==> src/rtl/pll_seq_pkg.sv <==
// Shared types and constants for the cascaded PLL reset/lock sequencer.
// State encoding is visible on state_o for debug.
package pll_seq_pkg;

  typedef enum logic [2:0] {
    RST0  = 3'd0,
    WAIT0 = 3'd1,
    RST1  = 3'd2,
    WAIT1 = 3'd3,
    RUN   = 3'd4,
    LOSS0 = 3'd5,
    RETRY = 3'd6,
    FAULT = 3'd7
  } pll_state_e;

  localparam int LOSS_FILTER_LEN = 4;

  function automatic int max2(input int a, input int b);
    return (a > b) ? a : b;
  endfunction

endpackage

==> src/rtl/sync_2ff.sv <==
// Two-flop synchronizer for an asynchronous level input.
// Clears to 0 so a lock is never seen during reset.
module sync_2ff (
  input  logic clk,
  input  logic rst_n,
  input  logic d,
  output logic q
);

  logic meta;

  // shift the async level through two flops
  always_ff @(posedge clk or negedge rst_n) begin
    if (!rst_n) begin
      meta <= 1'b0;
      q    <= 1'b0;
    end else begin
      meta <= d;
      q    <= meta;
    end
  end

endmodule

==> src/rtl/pll_sequencer.sv <==
// Reset/lock sequencer for two cascaded PLLs (PLL0 feeds PLL1).
// Optional macro PLLSEQ_LOSS_FILTER_EN debounces lock loss over 4 cycles.
module pll_sequencer #(
  parameter int LOCK_STABLE_CYCLES  = 4800,
  parameter int LOCK_TIMEOUT_CYCLES = 48000,
  parameter int PLL_RST_CYCLES      = 48,
  parameter int MAX_RETRIES         = 3
) (
  input  logic clkin,
  input  logic rst_n,
  input  logic locked0_i,
  input  logic locked1_i,
  input  logic restart_i,
  output logic pll0_rst_o,
  output logic pll1_rst_o,
  output logic dom0_rst_n_o,
  output logic dom1_rst_n_o,
  output logic fault_o,
  output logic [$clog2(MAX_RETRIES+1)-1:0] retry_cnt_o,
  output logic [2:0] state_o
);

  import pll_seq_pkg::*;

  localparam int RW = $clog2(MAX_RETRIES + 1);
  localparam int CW = $clog2(
    max2(LOCK_TIMEOUT_CYCLES, PLL_RST_CYCLES) + 1);
  localparam int SW = $clog2(LOCK_STABLE_CYCLES + 1);

  localparam logic [CW-1:0] RST_LAST = CW'(PLL_RST_CYCLES - 1);
  localparam logic [CW-1:0] TMO_LAST = CW'(LOCK_TIMEOUT_CYCLES - 1);
  localparam logic [SW-1:0] STB_LAST = SW'(LOCK_STABLE_CYCLES - 1);
  localparam logic [RW-1:0] RTY_MAX  = RW'(MAX_RETRIES);

  pll_state_e st, nxt;
  logic [CW-1:0] cnt;
  logic [SW-1:0] stab;
  logic [RW-1:0] retry;
  logic lk0, lk1, lk_sel;
  logic loss0, loss1;
  logic rst_done, tmo, stb_hit, enter;
  logic pll0_d, pll1_d, dom0_d, dom1_d, fault_d;

  sync_2ff u_sync0 (
    .clk   (clkin),
    .rst_n (rst_n),
    .d     (locked0_i),
    .q     (lk0)
  );

  sync_2ff u_sync1 (
    .clk   (clkin),
    .rst_n (rst_n),
    .d     (locked1_i),
    .q     (lk1)
  );

`ifdef PLLSEQ_LOSS_FILTER_EN
  localparam int LW = $clog2(LOSS_FILTER_LEN + 1);
  localparam logic [LW-1:0] LOW_LAST = LW'(LOSS_FILTER_LEN - 1);

  logic [LW-1:0] low0, low1;

  // count consecutive synced-low cycles, saturating at the filter length
  always_ff @(posedge clkin or negedge rst_n) begin
    if (!rst_n) begin
      low0 <= '0;
      low1 <= '0;
    end else begin
      if (lk0) low0 <= '0;
      else if (low0 != LOW_LAST) low0 <= low0 + 1'b1;
      if (lk1) low1 <= '0;
      else if (low1 != LOW_LAST) low1 <= low1 + 1'b1;
    end
  end

  assign loss0 = ~lk0 & (low0 == LOW_LAST);
  assign loss1 = ~lk1 & (low1 == LOW_LAST);
`else
  assign loss0 = ~lk0;
  assign loss1 = ~lk1;
`endif

  assign lk_sel   = (st == WAIT1) ? lk1 : lk0;
  assign rst_done = (cnt == RST_LAST);
  assign tmo      = (cnt == TMO_LAST);
  assign stb_hit  = lk_sel & (stab == STB_LAST);
  assign enter    = restart_i | (nxt != st);

  // state, shared cycle counter, stable counter and retry count
  always_ff @(posedge clkin or negedge rst_n) begin
    if (!rst_n) begin
      st    <= RST0;
      cnt   <= '0;
      stab  <= '0;
      retry <= '0;
    end else begin
      st <= nxt;
      if (enter) cnt <= '0;
      else if (cnt != '1) cnt <= cnt + 1'b1;
      if (enter) stab <= '0;
      else if (st == WAIT0 || st == WAIT1)
        stab <= lk_sel ? stab + 1'b1 : '0;
      if (restart_i) retry <= '0;
      else if (nxt == RUN) retry <= '0;
      else if (nxt == RETRY) retry <= retry + 1'b1;
    end
  end

  // next state; restart beats everything, loss beats timeout
  always_comb begin
    nxt = st;
    if (restart_i) begin
      nxt = RST0;
    end else begin
      unique case (st)
        RST0:
          if (rst_done) nxt = WAIT0;
        WAIT0:
          if (stb_hit) nxt = RST1;
          else if (tmo) nxt = RETRY;
        RST1:
          if (rst_done) nxt = WAIT1;
        WAIT1:
          if (loss0) nxt = LOSS0;
          else if (stb_hit) nxt = RUN;
          else if (tmo) nxt = RETRY;
        RUN:
          if (loss0) nxt = LOSS0;
          else if (loss1) nxt = RST1;
        LOSS0:
          nxt = RST0;
        RETRY:
          nxt = (retry == RTY_MAX) ? FAULT : RST0;
        FAULT:
          nxt = FAULT;
        default:
          nxt = RST0;
      endcase
    end
  end

  // reset pattern implied by the state being entered
  always_comb begin
    pll0_d  = 1'b1;
    pll1_d  = 1'b1;
    dom0_d  = 1'b0;
    dom1_d  = 1'b0;
    fault_d = 1'b0;
    unique case (nxt)
      WAIT0: pll0_d = 1'b0;
      RST1: begin
        pll0_d = 1'b0;
        dom0_d = 1'b1;
      end
      WAIT1: begin
        pll0_d = 1'b0;
        pll1_d = 1'b0;
        dom0_d = 1'b1;
      end
      RUN: begin
        pll0_d = 1'b0;
        pll1_d = 1'b0;
        dom0_d = 1'b1;
        dom1_d = 1'b1;
      end
      FAULT: fault_d = 1'b1;
      default: ;
    endcase
  end

  // register the reset outputs so they are glitch-free
  always_ff @(posedge clkin or negedge rst_n) begin
    if (!rst_n) begin
      pll0_rst_o   <= 1'b1;
      pll1_rst_o   <= 1'b1;
      dom0_rst_n_o <= 1'b0;
      dom1_rst_n_o <= 1'b0;
      fault_o      <= 1'b0;
    end else begin
      pll0_rst_o   <= pll0_d;
      pll1_rst_o   <= pll1_d;
      dom0_rst_n_o <= dom0_d;
      dom1_rst_n_o <= dom1_d;
      fault_o      <= fault_d;
    end
  end

  assign retry_cnt_o = retry;
  assign state_o     = st;

endmodule

==> config.mk <==
export PLATFORM = ihp-sg13g2
export DESIGN_NAME = pll_sequencer
export DESIGN_NICKNAME = d
export VERILOG_FILES = /design/src/rtl/pll_seq_pkg.sv /design/src/rtl/sync_2ff.sv /design/src/rtl/pll_sequencer.sv
export SDC_FILE = /design/constraint.sdc
export NUM_CORES = 1
export LEC_CHECK = 0
export ABC_CLOCK_PERIOD_IN_PS = 2200
export BUFFER_PORTS_ARGS = -buffer_cell sg13g2_buf_4
export CAP_MARGIN = 20
export CORE_MARGIN = 24
export CORE_UTILIZATION = 60
export CTS_CLUSTER_DIAMETER = 200
export DETAILED_ROUTE_END_ITERATION = 16
export HOLD_SLACK_MARGIN = 0.08
export PLACE_DENSITY = 0.82
export SLEW_MARGIN = 30
export SYNTH_ARGS = -nofsm -noshare
export SYNTH_HDL_FRONTEND = slang
export SYNTH_HIERARCHICAL = 1
export SYNTH_SLANG_ARGS = --single-unit
==> constraint.sdc <==
create_clock -name clkin -period 2.2 [get_ports clkin]
set_clock_uncertainty 0.15 [all_clocks]
set_input_delay 0.33 -clock clkin [delete_from_list [all_inputs] [get_ports clkin]]
set_output_delay 0.33 -clock clkin [all_outputs]
set_load 0.02 [all_outputs]
Yosys cells after proc, flatten, opt, wreduce, memory -nomap -nowiden
Cells that the tools add are included.
Storage, ports and cells
  register bits: 43
  input port bits: 5
  output and inout bits: 10
  logic and storage cells: 70
Cells by class
  add/sub/neg operators: 3
  eq/ne operators: 19
  multiplexer cells: 25
  bitwise operators: 2
  reductions and logical operators: 8
Operators by type and width (count)
  two-way mux 13 bit: 3
  two-way mux 16 bit: 2
  two-way mux 3 bit: 10
  case mux 3 bit (8 select lines): 1
  equality test 3 bit (second input constant): 7
  adder 16 x 1 -> 16 bit (second input constant): 1
  equality test 16 bit (second input constant): 1
  equality test 16 x 6 -> 1 bit (second input constant): 1
  inequality test 16 bit (second input constant): 1
  adder 13 x 1 -> 13 bit (second input constant): 1
  equality test 13 bit (second input constant): 1
  equality test 3 x 2 -> 1 bit (second input constant): 4
  equality test 3 x 1 -> 1 bit (second input constant): 2
  two-way mux 1 bit: 6
  two-way mux 2 bit: 3
  nonzero test 2 bit: 2
  OR reduction 4 bit: 1
  zero test 3 bit: 1
  inequality test 3 bit: 1
  nonzero test 3 bit: 1
  OR reduction 3 bit: 1
  adder 2 x 1 -> 2 bit (second input constant): 1
  equality test 2 bit (second input constant): 1
  OR reduction 2 bit: 1
  other kinds (3): 3

Depth between registers and ports, before layout
Gate-level depths: netlist (run 1).
  word-level depth: 11
  depth in mapped cells: 9
  gate-level depth less buffers: 7

Modules after synthesis
Netlist (run 1), hierarchy kept.
By module, submodules not included
  pll_sequencer: instances 1, cells an instance 247, area an instance 3980.8 µm², seq. area each 1910.6 µm²
  sync_2ff: instances 2, cells an instance 2, area an instance 98.0 µm², seq. area each 98.0 µm²

Worst setup path before layout (run 1)
Ideal clock, no wire load.
  kind: flip-flop to flip-flop
  start point: reg st[0], in the netlist state_o[0]
  end point: reg stab[10]
  library setup time: 0.122 ns
  data arrival time: 1.390 ns
  data required time: 1.928 ns
  slack: 0.538 ns
  stages on the path, launching flop included: 10
  path buffers: 2
  period minus slack after synthesis: 1.662 ns
  cells stage by stage: dfrbpq_1 -> buf_1 -> nor2_1 -> and4_1 -> a221oi_1 -> or2_1 -> nand3_1 -> nor3_1 -> buf_1 -> nor2b_1
On the way
  cells in the longest elaborated chain, start to end: 10
  elaborated cells on any way between the ends: 27
  classes of those cells: eq/ne (8); mux (14); bitwise (2); reduce/logical (3)
Ends and longest elaborated chain
  start: declaration: line pll_sequencer.sv:35  | pll_state_e st, nxt;
  start signal: assignment: line pll_sequencer.sv:98  | st <= nxt;
  equality test 3 x 2 -> 1 bit: line pll_sequencer.sv:84, pll_sequencer.sv:102, pll_sequencer.sv:116
  two-way mux 1 bit: line pll_sequencer.sv:84  | assign lk_sel = (st == WAIT1) ? lk1 : lk0;
  AND 1 bit: line pll_sequencer.sv:87  | assign stb_hit = lk_sel & (stab == STB_LAST);
  two-way mux 3 bit: line pll_sequencer.sv:126  | else if (stb_hit) nxt = RUN;
  two-way mux 3 bit: line pll_sequencer.sv:125  | if (loss0) nxt = LOSS0;
  case mux 3 bit (8 select lines): line pll_sequencer.sv:116  | unique case (st)
  two-way mux 3 bit: line pll_sequencer.sv:113  | if (restart_i) begin
  inequality test 3 bit: line pll_sequencer.sv:88  | assign enter = restart_i | (nxt != st);
  OR 1 bit: line pll_sequencer.sv:88
  two-way mux 13 bit / nonzero test 2 bit (equally long branches)
  end signal: assignment: line pll_sequencer.sv:103  | stab <= lk_sel ? stab + 1'b1 : '0;
  end: declaration: line pll_sequencer.sv:37  | logic [SW-1:0] stab;
Parallel ways exist; a longest one is shown, timed or not. The select of a mux whose other input is x is not followed.
A chain may end at the register's enable or synchronous reset.

Worst setup path in the final report (run 1)
  start point: reg cnt[2]
  end point: reg cnt[11]
On the way
  cells in the longest elaborated chain, start to end: 9
  elaborated cells on any way between the ends: 17
  classes of those cells: add/sub (1); eq/ne (4); mux (10); bitwise (1); reduce/logical (1)
Ends and longest elaborated chain
  start: declaration: line pll_sequencer.sv:36  | logic [CW-1:0] cnt;
  start signal: assignment: line pll_sequencer.sv:100  | else if (cnt != '1) cnt <= cnt + 1'b1;
  equality test 16 bit: line pll_sequencer.sv:86  | assign tmo = (cnt == TMO_LAST);
  two-way mux 3 bit: line pll_sequencer.sv:121, pll_sequencer.sv:127
  two-way mux 3 bit: line pll_sequencer.sv:126
  two-way mux 3 bit: line pll_sequencer.sv:125
  case mux 3 bit (8 select lines): line pll_sequencer.sv:116
  two-way mux 3 bit: line pll_sequencer.sv:113
  inequality test 3 bit: line pll_sequencer.sv:88
  OR 1 bit: line pll_sequencer.sv:88
  two-way mux 16 bit / nonzero test 2 bit (equally long branches)
Parallel ways exist; a longest one is shown, timed or not. The select of a mux whose other input is x is not followed.

==> results of run 1 <==
-- metal layers --
metal	share of wire	routed length, um	GRT usage
Metal3	0.46	2890	0.0859
Metal2	0.52	3250	0.134
Metal5	0	0	0
Metal4	0.021	132	0
-- layout make-up --
type	instances	share of cell area
Sequential cell	43	0.451
Multi-Input combinational cell	187	0.414
Inverter	9	0.0105
Clock buffer	9	0.0280
Clock inverter	5	0.00583
Timing Repair Buffer	38	0.0906
-- Yosys cell counts, drive strengths merged --
library cell | instances | share of area
mux2 | 2 | 0.0087
xor2 | 10 | 0.035
dfrbpq | 43 | 0.50
or4 | 2 | 0.0070
or3 | 3 | 0.0091
nand2 | 19 | 0.033
a21o | 1 | 0.0030
a21oi | 15 | 0.033
nand4 | 9 | 0.023
and3 | 6 | 0.018
inv | 9 | 0.012
or2 | 4 | 0.0087
nor4 | 10 | 0.029
a221oi | 5 | 0.017
and2 | 20 | 0.043
nor2 | 13 | 0.023
o21ai | 10 | 0.022
buf | 12 | 0.022
nand3b | 2 | 0.0061
nand2b | 2 | 0.0043
xnor2 | 12 | 0.042
nor3 | 10 | 0.022
and4 | 5 | 0.017
nor2b | 12 | 0.026
nand3 | 15 | 0.033
-- report_power, final --
part           switching [mW]  internal (mW)
registers             0.00401           1.06
logic                  0.0245         0.0207
clock network           0.170          0.157
-- kinds of logic (layout without fill, tap and decap cells) --
group,Yosys count,after routing,synth area share
AOI/OAI and AO/OA,31,31,0.0747
DFF,43,43,0.504
and+or+nand+nor,132,132,0.302
buffers and inverters,21,61,0.0334
muxes,2,2,0.00869
xor gates and xnor gates,22,22,0.0765
-- through the flow --
stage	util	hold WS, ps
after global placement	0.672	34.2
after global routing	0.708	107
final	0.708	134
after floorplan	-	33.6
after CTS	0.705	82.4
after detailed placement	0.672	34.8
-- worst max path at each step --
stage | start | to | slack, ps | cells past startpoint
CTS | cnt[2] | cnt[11] | 260 | 7
global route | cnt[0] | cnt[11] | 120 | 7
detailed placement | cnt[2] | cnt[11] | 280 | 7
finish | cnt[2] | cnt[11] | 280 | 7
floorplan | state_o[0] | stab[10] | 540 | 9
global placement | cnt[2] | cnt[9] | 290 | 7
-- registers in the layout, summed over array words and instances, names as in the netlist --
signal,count
cnt,16
stab,13
state_o,3
retry_cnt_o,2
dom0_rst_n_o,1
dom1_rst_n_o,1
fault_o,1
pll0_rst_o,1
pll1_rst_o,1
u_sync0/meta,1
u_sync0/q,1
u_sync1/meta,1
u_sync1/q,1
-- timing repair --
item                                   in CTS  in global routing
setup buffers                               0                  0
setup endpoints to repair                   0                  0
endpoints found under the hold margin       4                  1
hold buffers                                4                  1
resized for setup                           0                  0
==> results.txt, run 1 <==
CP bufs+invs - 0
Drt wl/cell - 21.6 um
Syn. warnings - 5
Post-synthesis sequential area ratio - 0.504
Max-fanout violation count - 0
Final setup viols - 0
Final Cycle Share - 0.874
Hold/Removal Path Class - in2async
Status - completed
Post-route ant nets - 0
Fin. Hold Viols - 0
Largest stage delay on the critical path - 360 ps
# Max-Cap Violations - 0
Setup_tns - 0 ps
Cell count after placement - 272
Initial antenna violation count - 0
GRT Util Overall - 0.0537
Fill cells - 299
Crit. End Element - flip-flop
Core area - 0.00659 sq mm
DRT Pass-1 Iters - 4
Vias in the first global route - 1881
Pwr Total - 1.44 mW
FF-to-FF path depth - 7
Post-synthesis instance total - 251
Worst reg2reg path startpoint - cnt[2]
Yosys cell types - 28
Synthesized area per cell - 16.6 sq um
Clock tree sinks - 43
Final Non-Filler Cells - 291
Starting Density - 0.634
Most frequent cells in the layout - dfrbpq_1, buf_4, and2_1
Fmax - 0.520 GHz
Peak VDD IR - 4.53 mV
Leakage - 147 nW
PD cells - 308 mW/mm^2
# Taps - 0
Final min period - 1920 ps
RSZ-0062 raised after global routing - no
CTS tree - done
DP HPWL - 4760 um
FF-to-FF End - cnt[11]
Worst-skew pair later-pin latency - 230 ps
Setup WS pre-CTS - 281 ps
Vias per inst - 6.31
Die Span X - 131 um
IO buf count - 14
Share of cells above drive strength 1 - 0.0859
Number of buffers created by CTS - 9
Worst Path Max Fanout - 7
DRT iter0 DRCs - 88
Relative max-transition margin - 0.875
Site row count - 21
Final Max Tran Viols - 0
Ports - 15
Crit-path slowest cell - nand4_1
Drt total wl - 6280 um
Area of placed instances - 0.00443 sq mm
Commonest non-fill, non-tap cell in the layout - dfrbpq_1
Worst setup SP type - flip-flop
Measured slew at the worst slew-check pin - 313 ps
FF-to-FF setup slack - 280 ps
Final instance area - 0.00467 sq mm
Crit path cell chain - nand4_1 > nor4_2 > nand4_1 > and3_2 > nand3_1 > xnor2_1 > and2_1
Most frequent CP cell - nand4_1
Post-Syn Area - 0.00418 sq mm
Required time worst endpoint - 2160 ps
Largest net degree at the start of global routing - 9
Crit Path Category - reg2reg
Final Worst Setup Slack - 277 ps
Global route overflow - 0
CP arrival - 1880 ps
Clk buf depth - 2
First-pass GRT wire length - 10700 um
N_diodes - 0
Chip height - 131 um
H-Tree Depth - 3
Crit path max-delay family - simple AND/OR/NAND/NOR gates
Final routed DRC violation total - 0
Via count - 1837
Post-Syn Nets - 256
Area grow syn2layout - 11.7%
Area of the die - 0.0173 sq mm
Yosys reg bits - 43
Gpl congestion - 0.499
Clock slew at reported path FFs - 40 ps
Root Driver - buf_4
FF+latch area - 0.00211 sq mm
Area of the multi-input gates - 0.00193 sq mm
Nets@finish - 293
Note: power is estimated with default switching activity, not from simulation.
==> run 2: changes to the inputs <==
--- a/config.mk
+++ b/config.mk
@@ -6,14 +6,13 @@
 export NUM_CORES = 1
 export LEC_CHECK = 0
 export ABC_CLOCK_PERIOD_IN_PS = 2200
-export BUFFER_PORTS_ARGS = -buffer_cell sg13g2_buf_4
+export BUFFER_PORTS_ARGS = -buffer_cell sg13g2_buf_2
 export CAP_MARGIN = 20
 export CORE_MARGIN = 24
-export CORE_UTILIZATION = 60
+export CORE_UTILIZATION = 45
 export CTS_CLUSTER_DIAMETER = 200
 export DETAILED_ROUTE_END_ITERATION = 16
 export HOLD_SLACK_MARGIN = 0.08
-export PLACE_DENSITY = 0.82
 export SLEW_MARGIN = 30
 export SYNTH_ARGS = -nofsm -noshare
 export SYNTH_HDL_FRONTEND = slang
==> run 2 against run 1 <==
- register-to-register slack worse by 50 ps
- utilization shrank 18 points
- count of clock-buffer cells in the layout stayed put
- clock power grew 2%
- wire length rose by 4.6%
- sequential power about the same
- final cell count fell by 1.0%
- total power increased by 0.19%
- die area up 21%
- sequential cell count unchanged
- non-clock buffer count shrank 3
- via count increased by 0.27%
==> results.txt, run 2 (synthesis results as in run 1) <==
DRT iter0 DRCs - 138 (+57%)
FF-to-FF setup slack - 230 ps (-50 ps)
N_diodes - 0 (unchanged)
Max-fanout violation count - 0 (unchanged)
Core area - 0.00871 sq mm (+32%)
Via count - 1842 (+0.27%)
Ports - 15 (unchanged)
DRT Pass-1 Iters - 4 (unchanged)
Initial antenna violation count - 0 (unchanged)
P_int - 1.24 mW (-0.22%)
Clock share of power - 0.231 (+0.003)
Leakage - 275 nW (+87%)
Setup_tns - 0 ps (unchanged)
Worst setup SP type - flip-flop
Routed wl Metal4 - 120 um (-9.1%)
Global route overflow - 0 (unchanged)
Switch share - 0.142 (+0.00339)
Post-CTS Resized - 0 (unchanged)
Status - completed
Drt total wl - 6560 um (+4.6%)
Area of the die - 0.0208 sq mm (+21%)
Root Driver - buf_4
Measured slew at the worst slew-check pin - 415 ps (+102 ps)
Vias in the first global route - 1853 (-1.5%)
Combinational share of power - 0.030 (-0.002)
Commonest non-fill, non-tap cell in the layout - dfrbpq_1
RSZ-0062 raised after global routing - no
Vias per inst - 6.40 (+1.3%)
Min-Delay Path Depth - 2
Fin. Hold Viols - 0 (unchanged)
IO buf count - 14 (unchanged)
NetSw - 204 uW (+2.6%)
Gpl congestion - 0.443 (-11%)
Chip height - 144 um (+9.8%)
Largest reg by FF count - cnt
Share of cells above drive strength 1 - 0.0972 (+0.0113)
Final routed DRC violation total - 0 (unchanged)
Largest net degree at the start of global routing - 9 (unchanged)
Final Max Tran Viols - 0 (unchanged)
Fmax - 0.508 GHz (-2.4%)
CP arrival - 1930 ps (+50 ps)
# Max-Cap Violations - 0 (unchanged)
Relative max-transition margin - 0.835 (-0.0406)
Crit Path Category - reg2reg
FF+latch area - 0.00211 sq mm (unchanged)
Drt wl/cell - 22.8 um (+5.6%)
H-Tree Depth - 3 (unchanged)
Peak VDD IR - 2.45 mV (-46%)
Area grow syn2layout - 9.30%
Hold_ws - 126 ps (-7.19 ps)
FF-to-FF path depth - 9 (+2)
Hold Startpoint - restart_i
Nets@finish - 290 (-1.0%)
Final Cycle Share - 0.895 (+0.0210)
Hold/Removal Path Class - in2reg
# Taps - 0 (unchanged)
CTS tree - done
Fill cells - 513 (+72%)
DP HPWL - 4830 um (+1.5%)
Crit. End Element - flip-flop
Worst-skew pair later-pin latency - 230 ps (about the same)
GRT Util Overall - 0.0443 (-0.00938)
Area of the multi-input gates - 0.00193 sq mm (unchanged)
Sequential share of power - 0.739 (-0.002)
Starting Density - 0.480 (-0.154)
Number of buffers created by CTS - 9 (unchanged)
Util after Layout - 0.524 (-0.184)
Worst Path Max Fanout - 8 (+1)
Worst Hold End - pll1_rst_o
Pwr Total - 1.44 mW (+0.19%)
Clock slew at reported path FFs - 50 ps (about the same)
Worst reg2reg path startpoint - state_o[0]
Final min period - 1970 ps (+46.3 ps)
First-pass GRT wire length - 10800 um (+1.3%)
Routed wl Metal3 - 2870 um (-0.83%)
Clk buf depth - 2 (unchanged)
Max FFs per register - 16 (unchanged)
Site row count - 24 (+14%)
Postcts setup bufs - 0 (unchanged)
Die Span X - 144 um (+9.8%)
FF-to-FF End - pll1_rst_o
PD cells - 315 mW/mm^2 (+2.4%)
Required time worst endpoint - 2160 ps (about the same)
Final setup viols - 0 (unchanged)
Most frequent cells in the layout - dfrbpq_1, and2_1, nand2_1
Clock tree sinks - 43 (unchanged)
Post-route ant nets - 0 (unchanged)
Metal2 Wirelength - 3570 um (+9.9%)
==> run 2: cell count changes in the layout (fill, tap and decap cells not counted), sizes merged <==
| cell | delta |
|---|---|
| dlygate4sd3 | -1 |
| buf | -2 |
==> run 2: worst max path at each step <==
stage | start | end | slack [ps] | cells past startpoint
2_1_floorplan | state_o[0] | stab[10] | 540 | 9
3_3_place_gp | state_o[0] | pll1_rst_o | 300 | 9
3_5_place_dp | state_o[0] | stab[12] | 260 | 9
4_1_cts | state_o[0] | stab[12] | 240 | 9
5_1_grt | state_o[0] | stab[12] | 50 | 9
6_report | state_o[0] | pll1_rst_o | 230 | 9
==> run 2: area by class of cell <==
class                   count  share of cell area
inverters                   9              0.0107
clock buffers               9              0.0286
multi-input cells         187               0.423
repair buffers             35              0.0703
clock inverters             5             0.00596
flip-flops and latches     43               0.461
==> run 2: power groups by stage <==
| stage | Clock (mW) | Combinational [mW] | Sequential (mW) |
|---|---|---|---|
| 6_report | 0.332 | 0.0431 | 1.06 |
| 5_1_grt | 0.374 | 0.0479 | 1.06 |
| 4_1_cts | 0.342 | 0.0438 | 1.06 |
| 3_5_place_dp | 0 | 0.0392 | 1.08 |
| 3_3_place_gp | 0 | 0.0389 | 1.08 |
| 2_1_floorplan | 0 | 0.0193 | 1.08 |
==> run 2: routing by layer <==
layer   share of wire  GRT usage
Metal5              0          0
Metal3           0.44     0.0706
Metal4          0.018   0.000643
Metal2           0.54      0.110
==> run 2: per-stage QoR <==
step,worst slack [ps],cells,instance area [sq um]
detailed placement,265,270,4340
finish,230,288,4570
global placement,301,270,4340
CTS,245,288,4570
global route,48.5,288,4570
floorplan,538,251,4180
==> run 2: repair_timing <==
action / CTS / global route
setup endpoints to repair: 0 / 0
hold endpoints to repair: 4 / 0
hold buffers: 4 / 0
==> run 2: critical path, stage by stage (launching register included) <==
cell and delay [ps]:
dfrbpq_1 240, buf_2 140, nand3b_1 100, mux2_1 200
and2_1 150, or2_1 160, o21ai_1 350, buf_1 180
nand3_1 90, a21oi_1 80
==> run 3: changes to the inputs <==
--- a/config.mk
+++ b/config.mk
@@ -10,6 +10,7 @@
 export CAP_MARGIN = 20
 export CORE_MARGIN = 24
 export CORE_UTILIZATION = 45
+export CTS_BUF_LIST = sg13g2_buf_8
 export CTS_CLUSTER_DIAMETER = 200
 export DETAILED_ROUTE_END_ITERATION = 16
 export HOLD_SLACK_MARGIN = 0.08
==> run 3 against run 2 <==
- sequential share of layout area down 0.81 points
- critical path depth unchanged
- maximum frequency up 0.31%
- total power up 13%
- critical path type unchanged
- non-clock buffer count unchanged
- largest power group unchanged
- first-iteration DRC count down 5.8%
- clock power up 53%
- global-route usage about the same
- final cell count unchanged
==> results.txt, run 3 (synthesis results as in run 1) <==
Largest reg by FF count - cnt
H-Tree Depth - 3 (unchanged)
Clock tree sinks - 43 (unchanged)
Crit-path slowest cell - o21ai_1
Area of the multi-input gates - 0.00193 sq mm (unchanged)
Vias in the first global route - 1832 (-1.1%)
Nets@finish - 290 (unchanged)
Initial antenna violation count - 0 (unchanged)
Final instance area - 0.00465 sq mm (+1.8%)
Combinational share of power - 0.027 (-0.003)
Ports - 15 (unchanged)
Largest net degree at the start of global routing - 9 (unchanged)
CP bufs+invs - 2 (unchanged)
Commonest non-fill, non-tap cell in the layout - dfrbpq_1
Setup WS pre-CTS - 265 ps (unchanged)
First-pass GRT wire length - 10700 um (-0.92%)
FF+latch area - 0.00211 sq mm (unchanged)
Gpl congestion - 0.443 (unchanged)
Drt total wl - 6600 um (+0.58%)
Root Driver - buf_8
Status - completed
Final routed DRC violation total - 0 (unchanged)
Hold/Removal Path Class - reg2reg
IO buf count - 14 (unchanged)
Post-route ant nets - 0 (unchanged)
DP HPWL - 4830 um (unchanged)
Chip height - 144 um (unchanged)
CTS tree - done
Measured slew at the worst slew-check pin - 414 ps (-0.549 ps)
Share of cells above drive strength 1 - 0.0972 (unchanged)
Post-CTS Resized - 0 (unchanged)
Drt wl/cell - 22.9 um (+0.58%)
Required time worst endpoint - 2100 ps (-60 ps)
DRT Pass-1 Iters - 4 (unchanged)
Setup_tns - 0 ps (unchanged)
Crit path max-delay family - simple AND/OR/NAND/NOR gates
Vias per inst - 6.41 (+0.22%)
Fill cells - 505 (-1.6%)
# Taps - 0 (unchanged)
Crit Path Category - reg2reg
Fin. Hold Viols - 0 (unchanged)
Core area - 0.00871 sq mm (unchanged)
Relative max-transition margin - 0.835 (about the same)
Max-fanout violation count - 0 (unchanged)
Clock share of power - 0.314 (+0.083)
DRT iter0 DRCs - 130 (-5.8%)
Switch share - 0.142 (+0.000197)
Postcts setup bufs - 0 (unchanged)
Most frequent cells in the layout - dfrbpq_1, and2_1, nand2_1
Clock slew at reported path FFs - 30 ps (-20 ps)
Worst-skew pair later-pin latency - 170 ps (-60 ps)
Starting Density - 0.480 (unchanged)
Crit. End Element - flip-flop
Global route overflow - 0 (unchanged)
N_diodes - 0 (unchanged)
Die Span X - 144 um (unchanged)
NetSw - 230 uW (+13%)
Via count - 1846 (+0.22%)
# Max-Cap Violations - 0 (unchanged)
PD cells - 349 mW/mm^2 (+11%)
Clk buf depth - 2 (unchanged)
Leakage - 273 nW (-0.56%)
Fmax - 0.509 GHz (+0.31%)
GRT Util Overall - 0.0442 (-0.0000469)
Peak VDD IR - 3.29 mV (+34%)
Crit path cell chain - buf_2 > nand3b_1 > mux2_1 > and2_1 > or2_1 > o21ai_1 > buf_1 > nand3_1 > a21oi_1
Max FFs per register - 16 (unchanged)
Final Worst Setup Slack - 236 ps (+6.17 ps)
P_int - 1.39 mW (+12%)
Final Cycle Share - 0.893 (-0.00280)
Area of the die - 0.0208 sq mm (unchanged)
RSZ-0062 raised after global routing - no
Area grow syn2layout - 11.3%
Worst Path Max Fanout - 8 (unchanged)
Worst setup SP type - flip-flop
Final Max Tran Viols - 0 (unchanged)
Final min period - 1960 ps (-6.16 ps)
Number of buffers created by CTS - 9 (unchanged)
Area of placed instances - 0.00434 sq mm (unchanged)
Sequential share of power - 0.660 (-0.079)
CP arrival - 1860 ps (-70 ps)
Largest stage delay on the critical path - 350 ps (about the same)
Final setup viols - 0 (unchanged)
Site row count - 24 (unchanged)
## run 3: changes by cell type in the layout (fill, tap and decap cells not counted)
cell / before / now
buf_4: 9 / 0
buf_8: 0 / 9
## run 3: through the flow
stage	cells	hold WS [ps]	utilization	total power, mW
finish	288	188	0.534	1.62
global route	288	181	0.534	1.67
CTS	286	81.9	0.530	1.63
detailed placement	270	37.4	0.499	1.12
global placement	270	37.8	0.499	1.12
floorplan	251	33.6	-	1.10
## run 3: power groups by stage
stage               clock [mW]  sequential (mW)  combinational (mW)
floorplan                    0             1.08              0.0193
global placement             0             1.08              0.0389
detailed placement           0             1.08              0.0392
CTS                      0.522             1.07              0.0415
global route             0.556             1.07              0.0477
finish                   0.508             1.07              0.0430
## run 3: path summary, 6_finish.rpt
kind / slack, ps / start / cells past startpoint / to
worst max-delay path: 240 / state_o[0] / 9 / pll1_rst_o
worst min-delay path: 190 / cnt[3] / 2 / cnt[3]
worst max register to register: 240 / state_o[0] / 9 / pll1_rst_o
worst min register to register: 190 / cnt[3] / 2 / cnt[3]
max in group asynchronous: 1110 / rst_n / 3 / cnt[11]
min in group asynchronous: 250 / rst_n / 1 / retry_cnt_o[0]
## run 3: timing repair
action / in CTS / in global routing
endpoints found under the setup margin: 0 / 0
hold endpoints to repair: 2 / 2
hold buffers: 2 / 2
## run 3: final cells by class
cell class,count,share of cell area
Inverter,9,0.0105
Timing Repair Buffer,35,0.0691
Sequential cell,43,0.453
Clock buffer,9,0.0457
Clock inverter,5,0.00586
Multi-Input combinational cell,187,0.415
## run 3: metal layers
| layer | vias to the layer above | routed length, um | global-route usage |
|---|---|---|---|
| Metal1 | 982 | - | - |
| Metal2 | 841 | 3600 | 0.114 |
| Metal3 | 23 | 2880 | 0.0674 |
| Metal4 | 0 | 119 | 0.000643 |
| Metal5 | - | 0 | 0 |
## run 3: worst register-to-register path: cells and delay by family (launching register included)
| family | cells | stage delay (ps) |
|---|---|---|
| DFF | 1 | 240 |
| and+or+nand+nor | 4 | 500 |
| buffers and inverters | 2 | 320 |
| muxes | 1 | 200 |
| AOI/OAI and AO/OA | 2 | 430 |
